==> config.mk <==
export PLATFORM = ihp-sg13g2
export DESIGN_NAME = mult16_share_sched
export DESIGN_NICKNAME = d
export VERILOG_FILES = /design/src/rtl/mult16_share_sched.sv
export SDC_FILE = /design/constraint.sdc
export NUM_CORES = 1
export LEC_CHECK = 0
export BUFFER_PORTS_ARGS = -buffer_cell sg13g2_buf_2
export CAP_MARGIN = 20
export CORE_MARGIN = 24
export CORE_UTILIZATION = 44
export DETAILED_ROUTE_END_ITERATION = 10
export PLACE_DENSITY = 0.68
export SLEW_MARGIN = 20
export SYNTH_ARGS = -nofsm -noshare
export SYNTH_HDL_FRONTEND = slang
export SYNTH_SLANG_ARGS = --single-unit
==> constraint.sdc <==
create_clock -name clk -period 2.3 [get_ports clk]
set_input_delay 0.23 -clock clk [delete_from_list [all_inputs] [get_ports clk]]
set_output_delay 0.23 -clock clk [all_outputs]
set_load 0.02 [all_outputs]
==> src/rtl/mult16_share_sched.sv <==
// Shares one external 16x16 compressor tree among NUM_REQ requesters, with credit-protected result FIFO.
// Define MULT16_SCHED_FIXED_PRIO_EN for fixed lowest-index priority instead of round-robin.
module mult16_share_sched #(
  parameter int NUM_REQ    = 4,
  parameter int COMP_LAT   = 1,
  parameter int FIFO_DEPTH = 4,
  parameter int ID_W       = 2
) (
  input  logic                     clk,
  input  logic                     rst_n,
  input  logic [NUM_REQ-1:0]       req_valid,
  output logic [NUM_REQ-1:0]       req_ready,
  input  logic [NUM_REQ-1:0][15:0] req_a,
  input  logic [NUM_REQ-1:0][15:0] req_b,
  output logic [255:0]             comp_pp,
  input  logic [31:0]              comp_out,
  output logic                     res_valid,
  input  logic                     res_ready,
  output logic [ID_W-1:0]          res_id,
  output logic [31:0]              res_data
);

  localparam int CNT_W = $clog2(FIFO_DEPTH + 1);
  localparam int AW    = $clog2(FIFO_DEPTH);

  logic [255:0]                 comp_pp_q, pp_d;
  logic [COMP_LAT:0]            vld_pipe_q;
  logic [COMP_LAT:0][ID_W-1:0]  id_pipe_q;
  logic [CNT_W-1:0]             inflight_q, cnt_q;
  logic [AW-1:0]                wr_q, rd_q;
  logic [ID_W+31:0]             mem_q [FIFO_DEPTH];

  logic            can_issue, found_c, acc, push, pop;
  logic [ID_W-1:0] gnt_id_c, cand;
  logic [15:0]     a_sel, b_sel;

  // Credits cover both the compressor pipeline and the FIFO, so a push always has room.
  assign can_issue = ({1'b0, inflight_q} + {1'b0, cnt_q}) < (CNT_W+1)'(FIFO_DEPTH);

`ifndef MULT16_SCHED_FIXED_PRIO_EN
  logic [ID_W-1:0] ptr_q;

  function automatic logic [ID_W-1:0] rr_idx(input logic [ID_W-1:0] base, input int k);
    int s;
    s = int'(base) + k;
    if (s >= NUM_REQ) s -= NUM_REQ;
    return ID_W'(s);
  endfunction
`endif

  always_comb begin
    cand     = '0;
    gnt_id_c = '0;
    found_c  = 1'b0;
    for (int k = 0; k < NUM_REQ; k++) begin
`ifdef MULT16_SCHED_FIXED_PRIO_EN
      cand = ID_W'(k);
`else
      cand = rr_idx(ptr_q, k);
`endif
      if (!found_c && req_valid[cand]) begin
        found_c  = 1'b1;
        gnt_id_c = cand;
      end
    end
  end

  assign req_ready = (found_c && can_issue && rst_n) ? (NUM_REQ'(1) << gnt_id_c) : '0;
  assign acc       = |(req_valid & req_ready);
  assign a_sel     = req_a[gnt_id_c];
  assign b_sel     = req_b[gnt_id_c];

  // Bit 16*i+j carries a[j]&b[i] (weight i+j); zero when nothing is accepted.
  for (genvar i = 0; i < 16; i++) begin : g_row
    for (genvar j = 0; j < 16; j++) begin : g_col
      assign pp_d[16*i+j] = acc & a_sel[j] & b_sel[i];
    end
  end

  assign push = vld_pipe_q[COMP_LAT];
  assign pop  = res_valid && res_ready;

  always_ff @(posedge clk) begin
    if (!rst_n) begin
      comp_pp_q  <= '0;
      vld_pipe_q <= '0;
      id_pipe_q  <= '0;
      inflight_q <= '0;
      cnt_q      <= '0;
      wr_q       <= '0;
      rd_q       <= '0;
`ifndef MULT16_SCHED_FIXED_PRIO_EN
      ptr_q      <= '0;
`endif
    end else begin
      comp_pp_q  <= pp_d;
      // Stage 0 lines up with comp_pp; stage COMP_LAT lines up with comp_out.
      vld_pipe_q <= {vld_pipe_q[COMP_LAT-1:0], acc};
      id_pipe_q  <= {id_pipe_q[COMP_LAT-1:0], gnt_id_c};
      case ({acc, push})
        2'b10:   inflight_q <= inflight_q + 1'b1;
        2'b01:   inflight_q <= inflight_q - 1'b1;
        default: inflight_q <= inflight_q;
      endcase
      case ({push, pop})
        2'b10:   cnt_q <= cnt_q + 1'b1;
        2'b01:   cnt_q <= cnt_q - 1'b1;
        default: cnt_q <= cnt_q;
      endcase
      if (push) wr_q <= wr_q + 1'b1;
      if (pop)  rd_q <= rd_q + 1'b1;
`ifndef MULT16_SCHED_FIXED_PRIO_EN
      if (acc) ptr_q <= (int'(gnt_id_c) == NUM_REQ - 1) ? '0 : gnt_id_c + 1'b1;
`endif
    end
  end

  always_ff @(posedge clk) begin
    if (rst_n && push) mem_q[wr_q] <= {id_pipe_q[COMP_LAT], comp_out};
  end

  assign comp_pp   = comp_pp_q;
  assign res_valid = (cnt_q != '0);
  assign res_id    = res_valid ? mem_q[rd_q][ID_W+31:32] : '0;
  assign res_data  = res_valid ? mem_q[rd_q][31:0] : '0;

endmodule

Word level (Yosys, flattened, before mapping)
Memory sizes are Yosys's and may differ from the RTL's. A register that Yosys moved wholly into a read port is not among the register bits.
Index checks and enable logic that the tools add are counted.

cells by class
  bitwise logic cells = 273
  add/sub/neg operators = 15
  shift-type cells = 1
  equal/unequal tests = 5
  order comparisons = 10
  reductions and logical operators = 14
  multiplexer cells = 34

operator list
  cell                 count
  $and 1x1->1          272
  $bmux 16 s2          2
  $mux 16              2
  $mux 32              1
  $mux 2               12
  $lt 2x3->1 const B   5
  $pmux 3 s2           2
  $mux 1               10
  $ge 3x3->1 const B   3
  $bmux 1 s2           4
  $sub 2x1->2 const B  4
  $logic_and 1x1->1    7
  $add 2x1->2 const B  3
  $add 2x2->3 const B  2
  $add 3x1->3 const B  2
  $eq 2x1->1 const B   3
  $sub 3x1->3 const B  2
  $add 3x3->4          1
  $and 4x4->4          1
  $eq 2x2->1 const B   2
  $lt 4x3->1 const B   1
  $mux 4               1
  $reduce_bool 2->1    2
  $reduce_or 4->1      1
  5 further kinds      7

word-level totals
  output and inout bits = 295
  logic and storage cells = 362
  bits of input ports = 167
  bits in registers = 274
  memories kept = 1
  RAM bits = 136

memories
  name   depth  bits a word  rd ports  clocked after Yosys merged registers in  wr ports  RTL line  RTL
  mem_q  4      34           1         1                                        1         31        logic [ID_W+31:0] mem_q [FIFO_DEPTH];

Longest topological paths before layout
Gate-level depths: netlist of the first run.

  word-level depth = 21
  gate-level depth with buffers = 11
  depth with buffers taken out = 6

Least setup slack after synthesis of the first run
No wires, ideal clock.

  path kind = in2reg
  start point = in req_valid[0]
  end point = reg comp_pp_q[102] (netlist: comp_pp[102])
  path slack = 0.920 ns
  library setup time = 0.126 ns
  arrival = 1.254 ns
  required time = 2.174 ns
  stages on the path = 10
  path buffers = 5
  cells stage by stage = nor2b_2 or4_1 buf_4 nand2_2 buf_8 buf_16 mux4_1 buf_4 buf_8 nor3_2

between the ends
  cells in the longest elaborated chain, start to end = 19
  elaborated cells on any way between the ends = 34
  those cells by class = 1 x shift; 21 x mux; 3 x bitwise; 9 x reduce/logical

ends and longest elaborated chain
  what                             RTL line  RTL
  from (decl)                      11        input logic [NUM_REQ-1:0] req_valid,
  $bmux 1 s2                       61        if (!found_c && req_valid[cand]) begin
  $mux 1 (not written as such)     61
  $mux 1                           61
  $logic_not 1->1                  61
  $logic_and 1x1->1                61
  $mux 1                           61
  $logic_not 1->1                  61
  $logic_and 1x1->1                61
  [2 not listed]                   -
  $logic_and 1x1->1                61
  $mux 1                           61
  $logic_and 1x1->1 (2 in series)  68        assign req_ready = (found_c && can_issue && rst_n) ? (NUM_REQ'(1) << gnt_id_c) : '0;
  $mux 4                           68
  $and 4x4->4                      69        assign acc = |(req_valid & req_ready);
  $reduce_or 4->1                  69
  $and 1x1->1                      76        assign pp_d[16*i+j] = acc & a_sel[j] & b_sel[i];
  $and 1x1->1 *                    76
  to (signal assigned)             96        comp_pp_q <= pp_d;
  to (decl)                        26        logic [255:0] comp_pp_q, pp_d;

Every way passes the cells marked *; elsewhere a longest branch is shown, timed or not. The select of a mux whose other input is x is not followed.
A chain may end at the register's enable or synchronous reset.

Final worst setup path of the first run
  start point = reg ptr_q[0]
  end point = reg comp_pp_q[91] (netlist: comp_pp[91])

between the ends
  cells in the longest elaborated chain, start to end = 21
  elaborated cells on any way between the ends = 49
  those cells by class = 7 x add/sub; 4 x order compare; 1 x shift; 25 x mux; 3 x bitwise; 9 x reduce/logical

ends and longest elaborated chain
  what                                                  RTL line  RTL
  from (decl)                                           41        logic [ID_W-1:0] ptr_q;
  from (signal assigned)                                113       if (acc) ptr_q <= (int'(gnt_id_c) == NUM_REQ - 1) ? '0 : gnt_id_c + 1'b1;
  branches (longest 20 deep; another with $add 2x1->3)  -
  $and 1x1->1 *                                         76

Every way passes the cells marked *. The select of a mux whose other input is x is not followed.

==> qor.csv, run 1 <==
stage,metric,value,unit
layout,fin area,45400,um^2
die,full die area,111000,um^2
drt,Metal3 Wirelength,36700,um
sta,worst-margin pin slew,650,ps
setup_path,CP Data Arrival Time,2170,ps
placed_design,IO Port Bufs,461,
die,core area,79600,um^2
clock_tree,clock root buffer,buf_16,
setup_path,Critical Path RT,2450,ps
layout,multi-input logic area,12700,um^2
pwr,LEAKAGE,2450,nW
sta,Max Slew Vio Count,0,
setup_path,Critical path origin,ptr_q[0]$_SDFFE_PN0P_,
global_routing,first-pass GRT wire length,125000,um
sta,Fin. Hold Viols,0,
sta,period utilization,87.8,%
drt,WL Metal4,2460,um
clock_tree,clock sink count,412,
placed_design,dpl hpwl,71000,um
layout,Register Area,20200,um^2
clock_tree,CTS Hold Buffers Added,0,
placed_design,setup slack at placement,180,ps
drt,Metal2 wire length,48300,um
die,height of the chip,333,um
layout,area growth from synthesis to layout,26.8,%
drt,final WL,87500,um
layout,Final Core Density,57.0,%
clock_tree,CTS tree,done,
drt,Pre-antenna DRT Iters,5,
yosys,number of warnings issued by yosys,1,
yosys,Yosys top cell area share,56.4,%
setup_path,critical path endpoint category,flip-flop,
setup_path,CP max FO,8,
setup_path,Crit Path Category,reg -> reg,
placed_design,placed inst area,42400,um^2
global_routing,largest net degree at the start of global routing,9,
sta,skew final,10.4,ps
run_status,status,completed,
yosys,Syn Std Cell Area,35800,um^2
yosys,commonest cells in the netlist,"dfrbpq_1, nand2_1, nor3_2",
clock_tree,TritonCTS Buffers,61,
placed_design,GPL Wtd Cong,0.614,
sta,setup TNS,0,ps
job,max-cap check violation count,0,
sta,max frequency,0.495,GHz
die,Rows,74,
clock_tree,CTS resizes,0,
drt,post-route ant nets,0,
setup_path,"slowest stage delay, CP",400,ps
sta,Final WS setup,280,ps
setup_path,Reg-to-Reg Start,ptr_q[0]$_SDFFE_PN0P_,
drt,detailed-route DRC error count,0,
die,Initial Utilization,44.9,%
sta,# setup viols final,0,
sta,Tmin final,2020,ps
clock_tree,number of post-CTS setup repair buffers,0,
yosys,Synth Register Bits,412,
global_routing,initial antenna violation count,1,
sta,Max transition margin,74.1,%
global_routing,global route total overflow,0,
pwr,Worst IR Drop VDD,12.3,mV
global_routing,vias in the first global route,14800,
yosys,top-count cell post-synth,dfrbpq_1,
clock_tree,clock latency on the worst-skew pair,290,ps
layout,ANT cells,0,
drt,Vias,13900,
global_routing,GRT Overall Usage,10.0,%
yosys,largest area contributor in the netlist,dfrbpq_1,
setup_path,"most used cell, CP",buf_2,
min_path,min-delay src,comp_out[28],
die,chip width,333,um
yosys,post-synthesis sequential area ratio,56.4,%
yosys,largest cells by area after synthesis,"dfrbpq_1, mux4_1, mux2_1, nor3_2, nand2_1",
drt,Via density,5.55,
yosys,Post-Syn Area per Cell,23.3,um^2
sta,RSZ-0062 raised after global routing,no,
layout,Filler cells,4047,
setup_path,CP top delay family,simple AND/OR/NAND/NOR gates,
clock_tree,Longest Clk Path Bufs,3,
die,I/O pin cnt,462,
yosys,Synth cell types,38,
setup_path,crit-path cells,nand2b_1 > nand4_1 > nand2_2 > buf_4 > buf_2 > mux4_1 > buf_2 > nor3_2,
yosys,cells after synthesis,1533,
drt,DR WL/cell,34.9,um
pwr,pwr dens,470,nW/um^2
setup_path,critical path startpoint category,flip-flop,
min_path,Hold/Removal Path Class,in -> reg,
die,Tap Cells,0,
clock_tree,"Clk pin slew, worst setup/hold paths",30,ps
setup_path,worst path bufs/invs,3,
clock_tree,# H-tree levels,3,
sta,max-fanout violation count,0,
yosys,"Top FF cell, synth",dfrbpq_1,
drt,Detailed Route Iter0 Violations,740,
layout,Nets,2667,
layout,fraction of layout cells with a size suffix above 1,28.8,%
setup_path,Worst path slowest cell,mux4_1,
-- cells by family (layout without fill, tap and decap cells) --
group	count (synthesis)	in the layout	share of synthesized area (%)
compound gates	37	37	1.03
simple gates	545	545	15.6
mux	247	247	18.7
xor+xnor	8	8	0.325
flops	412	412	56.4
buf+inv	283	842	7.92
other cells	1	412	0.0203
-- sequential cells by signal (all words and copies together), names as in the netlist, named ones only --
signal,flops
comp_pp,256
mem_q,136
id_pipe_q,4
cnt_q,3
inflight_q,3
ptr_q,2
rd_q,2
vld_pipe_q,2
wr_q,2
-- report_power, final --
group | internal [mW] | total [mW] | switching [mW]
Clock | 4.11 | 6.24 | 2.13
Combinational | 1.74 | 3.73 | 1.99
Sequential | 11.1 | 11.4 | 0.315
-- layer usage --
| layer | vias up | track usage (%) | part of all wire (%) |
|---|---|---|---|
| Metal5 | - | 0 | 0.027 |
| Metal4 | 4 | 0.164 | 2.8 |
| Metal3 | 330 | 15.1 | 42 |
| Metal2 | 6385 | 25.9 | 55 |
| Metal1 | 7167 | - | - |
-- path summary, 6_finish.rpt --
| kind | endpoint | slack, ps | cells past startpoint |
|---|---|---|---|
| max | comp_pp[91]$_SDFF_PN0_ | 280 | 8 |
| min | mem_q[3][28]$_DFFE_PP_ | 160 | 2 |
| max reg2reg | comp_pp[91]$_SDFF_PN0_ | 280 | 8 |
| min reg2reg | vld_pipe_q[1]$_SDFF_PN0_ | 260 | 1 |
-- through the flow --
step | power [mW] | cells | hold WS [ps]
detailed placement | 15.2 | 2437 | 255
CTS | 21.4 | 2503 | 102
finish | 21.3 | 2503 | 161
floorplan | 14.1 | 1944 | 249
global route | 22.0 | 2503 | 104
global placement | 15.1 | 2436 | 252
-- layout by cell type (no fill, tap or decap), types with 4 or more instances in the layout --
cell / count
tiehi: 412
nor2b_1: 38
mux4_1: 110
nand2_1: 202
dfrbpq_1: 412
o21ai_1: 7
mux2_1: 137
nor3_1: 59
inv_1: 126
a21oi_1: 22
nor3_2: 144
nor2_1: 66
xnor2_1: 6
buf_8: 5
and2_1: 5
nand3_1: 4
buf_2: 486
buf_16: 66
buf_4: 11
nor4_1: 4
buf_1: 147
a221oi_1: 4
-- area by class of cell --
| cell class | count | area share, % |
|---|---|---|
| Inverter | 126 | 1.51 |
| Clock buffer | 65 | 6.50 |
| Tie cell | 412 | 6.59 |
| Timing Repair Buffer | 650 | 12.8 |
| Multi-Input combinational cell | 837 | 28.1 |
| Sequential cell | 412 | 44.5 |
| Clock inverter | 1 | 0.0240 |
(Power assumes the default switching activity.)
==> run 2, diff against run 1 <==
Settings changed: CORE_MARGIN 24 to 22.
==> run 2 against run 1 <==
  * Combinational power is 1% higher
  * Count of clock-buffer cells in the layout stayed put
  * Fmax is 4.1% lower
  * Sequential share of layout area is 0.14 points lower
  * Design area is 0.31% higher
  * Sequential power hardly changed
  * Global-route usage is 0.13 points higher
  * Non-clock buffer count is 7 higher
  * Critical endpoint is now comp_pp[63]$_SDFF_PN0_
  * Largest cell class unchanged
  * Clock skew is 0.69 ps lower
  * Via count is 0.93% higher
  * Register-to-register slack worse by 90 ps
==> qor.csv, run 2 (synthesized netlist as in run 1, its figures left out) <==
stage,metric,value,unit
sta,max-fanout violation count,0,
setup_path,CP max FO,8,
setup_path,critical path endpoint category,flip-flop,
die,core area,80700,um^2
drt,DR WL/cell,34.5,um
job,max-cap check violation count,0,
setup_path,Reg2Reg Depth,8,
layout,"most common cell after layout, fill and taps aside",buf_2,
global_routing,vias in the first global route,14800,
die,Tap Cells,0,
global_routing,GRT Overall Usage,10.2,%
sta,max frequency,0.475,GHz
die,full die area,108000,um^2
sta,Max transition margin,77.5,%
sta,Max Slew Vio Count,0,
sta,# setup viols final,0,
placed_design,GPL Wtd Cong,0.596,
sta,skew final,9.70,ps
setup_path,flop2flop setup slack,190,ps
clock_tree,# H-tree levels,3,
layout,area growth from synthesis to layout,27.2,%
placed_design,dpl hpwl,69800,um
setup_path,Worst R2R End,comp_pp[63]$_SDFF_PN0_,
setup_path,Crit Path Category,reg -> reg,
drt,Detailed Route Iter0 Violations,885,
setup_path,Critical path origin,ptr_q[1]$_SDFFE_PN0P_,
clock_tree,number of post-CTS setup repair buffers,0,
die,height of the chip,329,um
clock_tree,CTS resizes,0,
placed_design,placed inst area,42500,um^2
drt,final WL,86500,um
clock_tree,clock root buffer,buf_16,
drt,Pre-antenna DRT Iters,5,
clock_tree,CTS Hold Buffers Added,0,
clock_tree,Longest Clk Path Bufs,3,
min_path,Hold/Removal Path Class,in -> reg,
placed_design,IO Port Bufs,461,
clock_tree,TritonCTS Buffers,61,
clock_tree,clock sink count,412,
drt,Vias,14000,
global_routing,largest net degree at the start of global routing,9,
drt,post-route ant nets,0,
sta,Fin. Hold Viols,0,
clock_tree,"Clk pin slew, worst setup/hold paths",20,ps
layout,fin area,45500,um^2
global_routing,global route total overflow,0,
clock_tree,CTS tree,done,
die,Rows,75,
die,chip width,329,um
global_routing,first-pass GRT wire length,123000,um
pwr,LEAKAGE,2500,nW
sta,period utilization,91.6,%
drt,Via density,5.58,
die,I/O pin cnt,462,
layout,Nets,2674,
sta,setup TNS,0,ps
layout,max FFs per register,256,
sta,Tmin final,2110,ps
pwr,pwr dens,470,nW/um^2
run_status,status,completed,
setup_path,Reg-to-Reg Start,ptr_q[1]$_SDFFE_PN0P_,
global_routing,initial antenna violation count,0,
sta,hold_ws,159,ps
clock_tree,clock latency on the worst-skew pair,290,ps
setup_path,critical path startpoint category,flip-flop,
sta,RSZ-0062 raised after global routing,no,
layout,"commonest non-fill, non-tap cells in the layout","buf_2, dfrbpq_1, tiehi, nand2_1, nor3_2",
sta,worst-margin pin slew,564,ps
drt,detailed-route DRC error count,0,
setup_path,Critical Path End,comp_pp[63]$_SDFF_PN0_,
pwr,Worst IR Drop VDD,19.6,mV
setup_path,Critical Path RT,2450,ps
layout,fraction of layout cells with a size suffix above 1,29.6,%
die,Initial Utilization,44.3,%
setup_path,CP Data Arrival Time,2250,ps
layout,ANT cells,0,
[run 2: cell count changes in the layout (fill, tap and decap cells not counted)]
cell	change
buf_4	-6
buf_16	-1
buf_1	-16
buf_2	+22
buf_8	+8
[run 2: worst min-delay path by stage]
stage / slack, ps / depth (start not counted) / startpoint / endpoint
finish: 160 / 2 / comp_out[17] / mem_q[3][17]$_DFFE_PP_
detailed placement: 250 / 1 / vld_pipe_q[0]$_SDFF_PN0_ / vld_pipe_q[1]$_SDFF_PN0_
floorplan: 250 / 1 / id_pipe_q[0]$_SDFF_PN0_ / id_pipe_q[2]$_SDFF_PN0_
global placement: 250 / 1 / id_pipe_q[1]$_SDFF_PN0_ / id_pipe_q[3]$_SDFF_PN0_
CTS: 100 / 2 / comp_out[17] / mem_q[3][17]$_DFFE_PP_
global route: 100 / 2 / comp_out[17] / mem_q[3][17]$_DFFE_PP_
[run 2: power breakdown]
group	total (mW)	switching, mW	internal (mW)
Clock	6.25	2.14	4.11
Sequential	11.4	0.319	11.1
Combinational	3.77	1.99	1.77
Total	21.4	4.45	16.9
[run 2: final cells by class]
cell class	count	area (um^2)
clock inverters	1	10.9
multi-input cells	837	12700
tie cells	412	2990
fillers	4164	35200
repair buffers	657	5940
inverters	126	686
flip-flops and latches	412	20200
clock buffers	65	2950
[run 2: critical path: stages, from the launching register on]
cell	delay, ps
dfrbpq_1	190
buf_1	170
nand4_1	300
nand2_2	260
buf_2	220
buf_2	190
mux4_1	310
buf_1	220
nor3_2	100
[run 2: per-layer routing]
layer   vias up  GRT usage [%]  routed length, um
Metal1     7177              -                  -
Metal2     6469           26.3              47300
Metal3      364           15.4              36400
Metal4        5          0.123               2780
Metal5        -              0                 45
[run 2: through the flow]
stage	cells	total power, mW	util (%)	setup WS (ps)
floorplan	1944	14.1	-	920
detailed placement	2444	15.2	52.7	145
finish	2510	21.4	56.4	194
global route	2510	22.1	56.4	52.2
global placement	2444	15.2	52.7	190
CTS	2510	21.5	56.4	214
==> run 3, diff against run 2 <==
Settings changed: CTS_CLUSTER_SIZE from default to 4, MAX_ROUTING_LAYER from default to Metal4.
==> run 3 against run 2 <==
  * Critical path depth unchanged
  * Clock skew rose by 10 ps
  * Sequential power about the same
  * Via count grew 3.1%
  * Sequential share of layout area fell by 2.8 points
  * Global-route usage increased by 4.3 points
  * The run now ends with max-fanout violations unresolved
  * Wire length increased by 2.5%
  * Design area increased by 6.8%
  * Setup slack gained 9.8 ps
  * Fmax increased by 0.47%
==> qor.csv, run 3 (synthesized netlist as in run 1, its figures left out) <==
stage,metric,value,unit
global_routing,global route total overflow,0,
sta,max-fanout violation count,1,
die,Rows,75,
clock_tree,clock latency on the worst-skew pair,350,ps
sta,worst-margin pin slew,593,ps
placed_design,GPL Wtd Cong,0.749,
setup_path,CP Data Arrival Time,2310,ps
clock_tree,clock root buffer,buf_16,
clock_tree,clock sink count,412,
layout,area growth from synthesis to layout,35.8,%
sta,Final WS setup,204,ps
clock_tree,Longest Clk Path Bufs,3,
die,height of the chip,329,um
die,I/O pin cnt,462,
setup_path,"slowest stage delay, CP",330,ps
setup_path,Reg-to-Reg Start,ptr_q[1]$_SDFFE_PN0P_,
setup_path,Reg2Reg Depth,8,
setup_path,CP top delay family,buffers and inverters,
pwr,pwr dens,540,nW/um^2
setup_path,Worst path slowest cell,mux4_1,
min_path,Hold Path End,mem_q[3][0]$_DFFE_PP_,
layout,ANT cells,0,
drt,Vias,14500,
global_routing,initial antenna violation count,0,
pwr,total power,26.2,mW
job,max-cap check violation count,0,
sta,skew final,19.8,ps
run_status,failing checks,max-fanout violations,
die,Initial Utilization,44.3,%
layout,max FFs per register,256,
sta,Max Slew Vio Count,0,
global_routing,vias in the first global route,15200,
layout,Filler cells,3905,
placed_design,cell count after placement,2444,
run_status,status,finished with violations,
setup_path,crit-path cells,buf_1 > nand4_1 > nand2_2 > buf_2 > buf_2 > mux4_1 > buf_1 > nor3_2,
setup_path,flop2flop setup slack,200,ps
global_routing,largest net degree at the start of global routing,17,
global_routing,GRT Overall Usage,14.5,%
placed_design,dpl hpwl,69800,um
clock_tree,CTS resizes,0,
clock_tree,number of post-CTS setup repair buffers,0,
layout,Final Core Density,60.2,%
setup_path,Critical Path RT,2510,ps
placed_design,placed inst area,42500,um^2
setup_path,Crit Path Category,reg -> reg,
setup_path,critical path endpoint category,flip-flop,
sta,Tmin final,2100,ps
sta,RSZ-0062 raised after global routing,no,
layout,Post-Layout Cell Count,2584,
die,chip width,329,um
drt,Detailed Route Iter0 Violations,832,
sta,Fin. Hold Viols,0,
sta,period utilization,91.1,%
layout,fraction of layout cells with a size suffix above 1,31.2,%
drt,post-route ant nets,0,
die,full die area,108000,um^2
drt,final WL,88700,um
setup_path,CP max FO,8,
sta,hold_ws,103,ps
clock_tree,# H-tree levels,4,
drt,detailed-route DRC error count,0,
layout,Nets,2744,
pwr,Worst IR Drop VDD,5.89,mV
clock_tree,TritonCTS Buffers,120,
sta,Max transition margin,76.4,%
die,Tap Cells,0,
sta,# setup viols final,0,
die,core area,80700,um^2
pwr,LEAKAGE,2410,nW
min_path,min-delay src,comp_out[0],
drt,DR WL/cell,34.3,um
layout,"most common cell after layout, fill and taps aside",buf_2,
placed_design,IO Port Bufs,461,
setup_path,worst path bufs/invs,4,
drt,Via density,5.59,
global_routing,first-pass GRT wire length,126000,um
setup_path,critical path startpoint category,flip-flop,
sta,setup TNS,0,ps
clock_tree,CTS tree,done,
sta,max frequency,0.477,GHz
layout,"commonest non-fill, non-tap cells in the layout","buf_2, dfrbpq_1, tiehi, nand2_1, nor3_2",
placed_design,setup slack at placement,145,ps
clock_tree,CTS Hold Buffers Added,0,
drt,Pre-antenna DRT Iters,5,
setup_path,Worst R2R End,comp_pp[102]$_SDFF_PN0_,
min_path,Hold/Removal Path Class,in -> reg,
clock_tree,"Clk pin slew, worst setup/hold paths",20,ps
layout,fin area,48600,um^2
min_path,depth of the worst hold-timing path,2,
## run 3: changes by cell type in the layout (fill, tap and decap cells not counted)
cell | before | now
dlygate4sd3_1 | 0 | 11
buf_16 | 65 | 129
inv_4 | 1 | 0
## run 3: routing by layer
metal	up-vias	part of all wire, %	track usage (%)	routed length, um
Metal1	7336	-	-	-
Metal2	6762	56	27.3	49400
Metal3	357	42	15.7	36900
Metal4	0	2.7	0.107	2420
Metal5	-	0	-	0
## run 3: power breakdown
part / total [mW] / internal (mW) / switching, mW
Sequential: 11.4 / 11.1 / 0.325
Combinational: 3.80 / 1.79 / 2.02
Clock: 11.0 / 8.10 / 2.91
Total: 26.2 / 21.0 / 5.26
## run 3: how the worst max path moves through the flow
stage                                startpoint                       to  slack [ps]  cells after the start
after floorplan                    req_valid[0]  comp_pp[102]$_SDFF_PN0_         920                     10
after global placement             req_valid[3]   comp_pp[59]$_SDFF_PN0_         190                      9
after detailed placement           req_valid[3]  comp_pp[101]$_SDFF_PN0_         140                      9
after CTS                 ptr_q[1]$_SDFFE_PN0P_             req_ready[0]         230                      8
after global routing      ptr_q[1]$_SDFFE_PN0P_             req_ready[0]         130                      8
final                     ptr_q[1]$_SDFFE_PN0P_  comp_pp[102]$_SDFF_PN0_         200                      8
## run 3: worst register-to-register path, stage by stage (launching register included)
cell	delay (ps)
dfrbpq_1	190
buf_1	160
nand4_1	290
nand2_2	250
buf_2	220
buf_2	190
mux4_1	330
buf_1	220
nor3_2	110
## run 3: layout make-up
cell class | instances | area, um^2 | share of cell area [%]
clock buffers | 129 | 5850 | 12.0
multi-input cells | 837 | 12700 | 26.2
flip-flops and latches | 412 | 20200 | 41.6
repair buffers | 668 | 6120 | 12.6
inverters | 126 | 686 | 1.41
tie cells | 412 | 2990 | 6.16
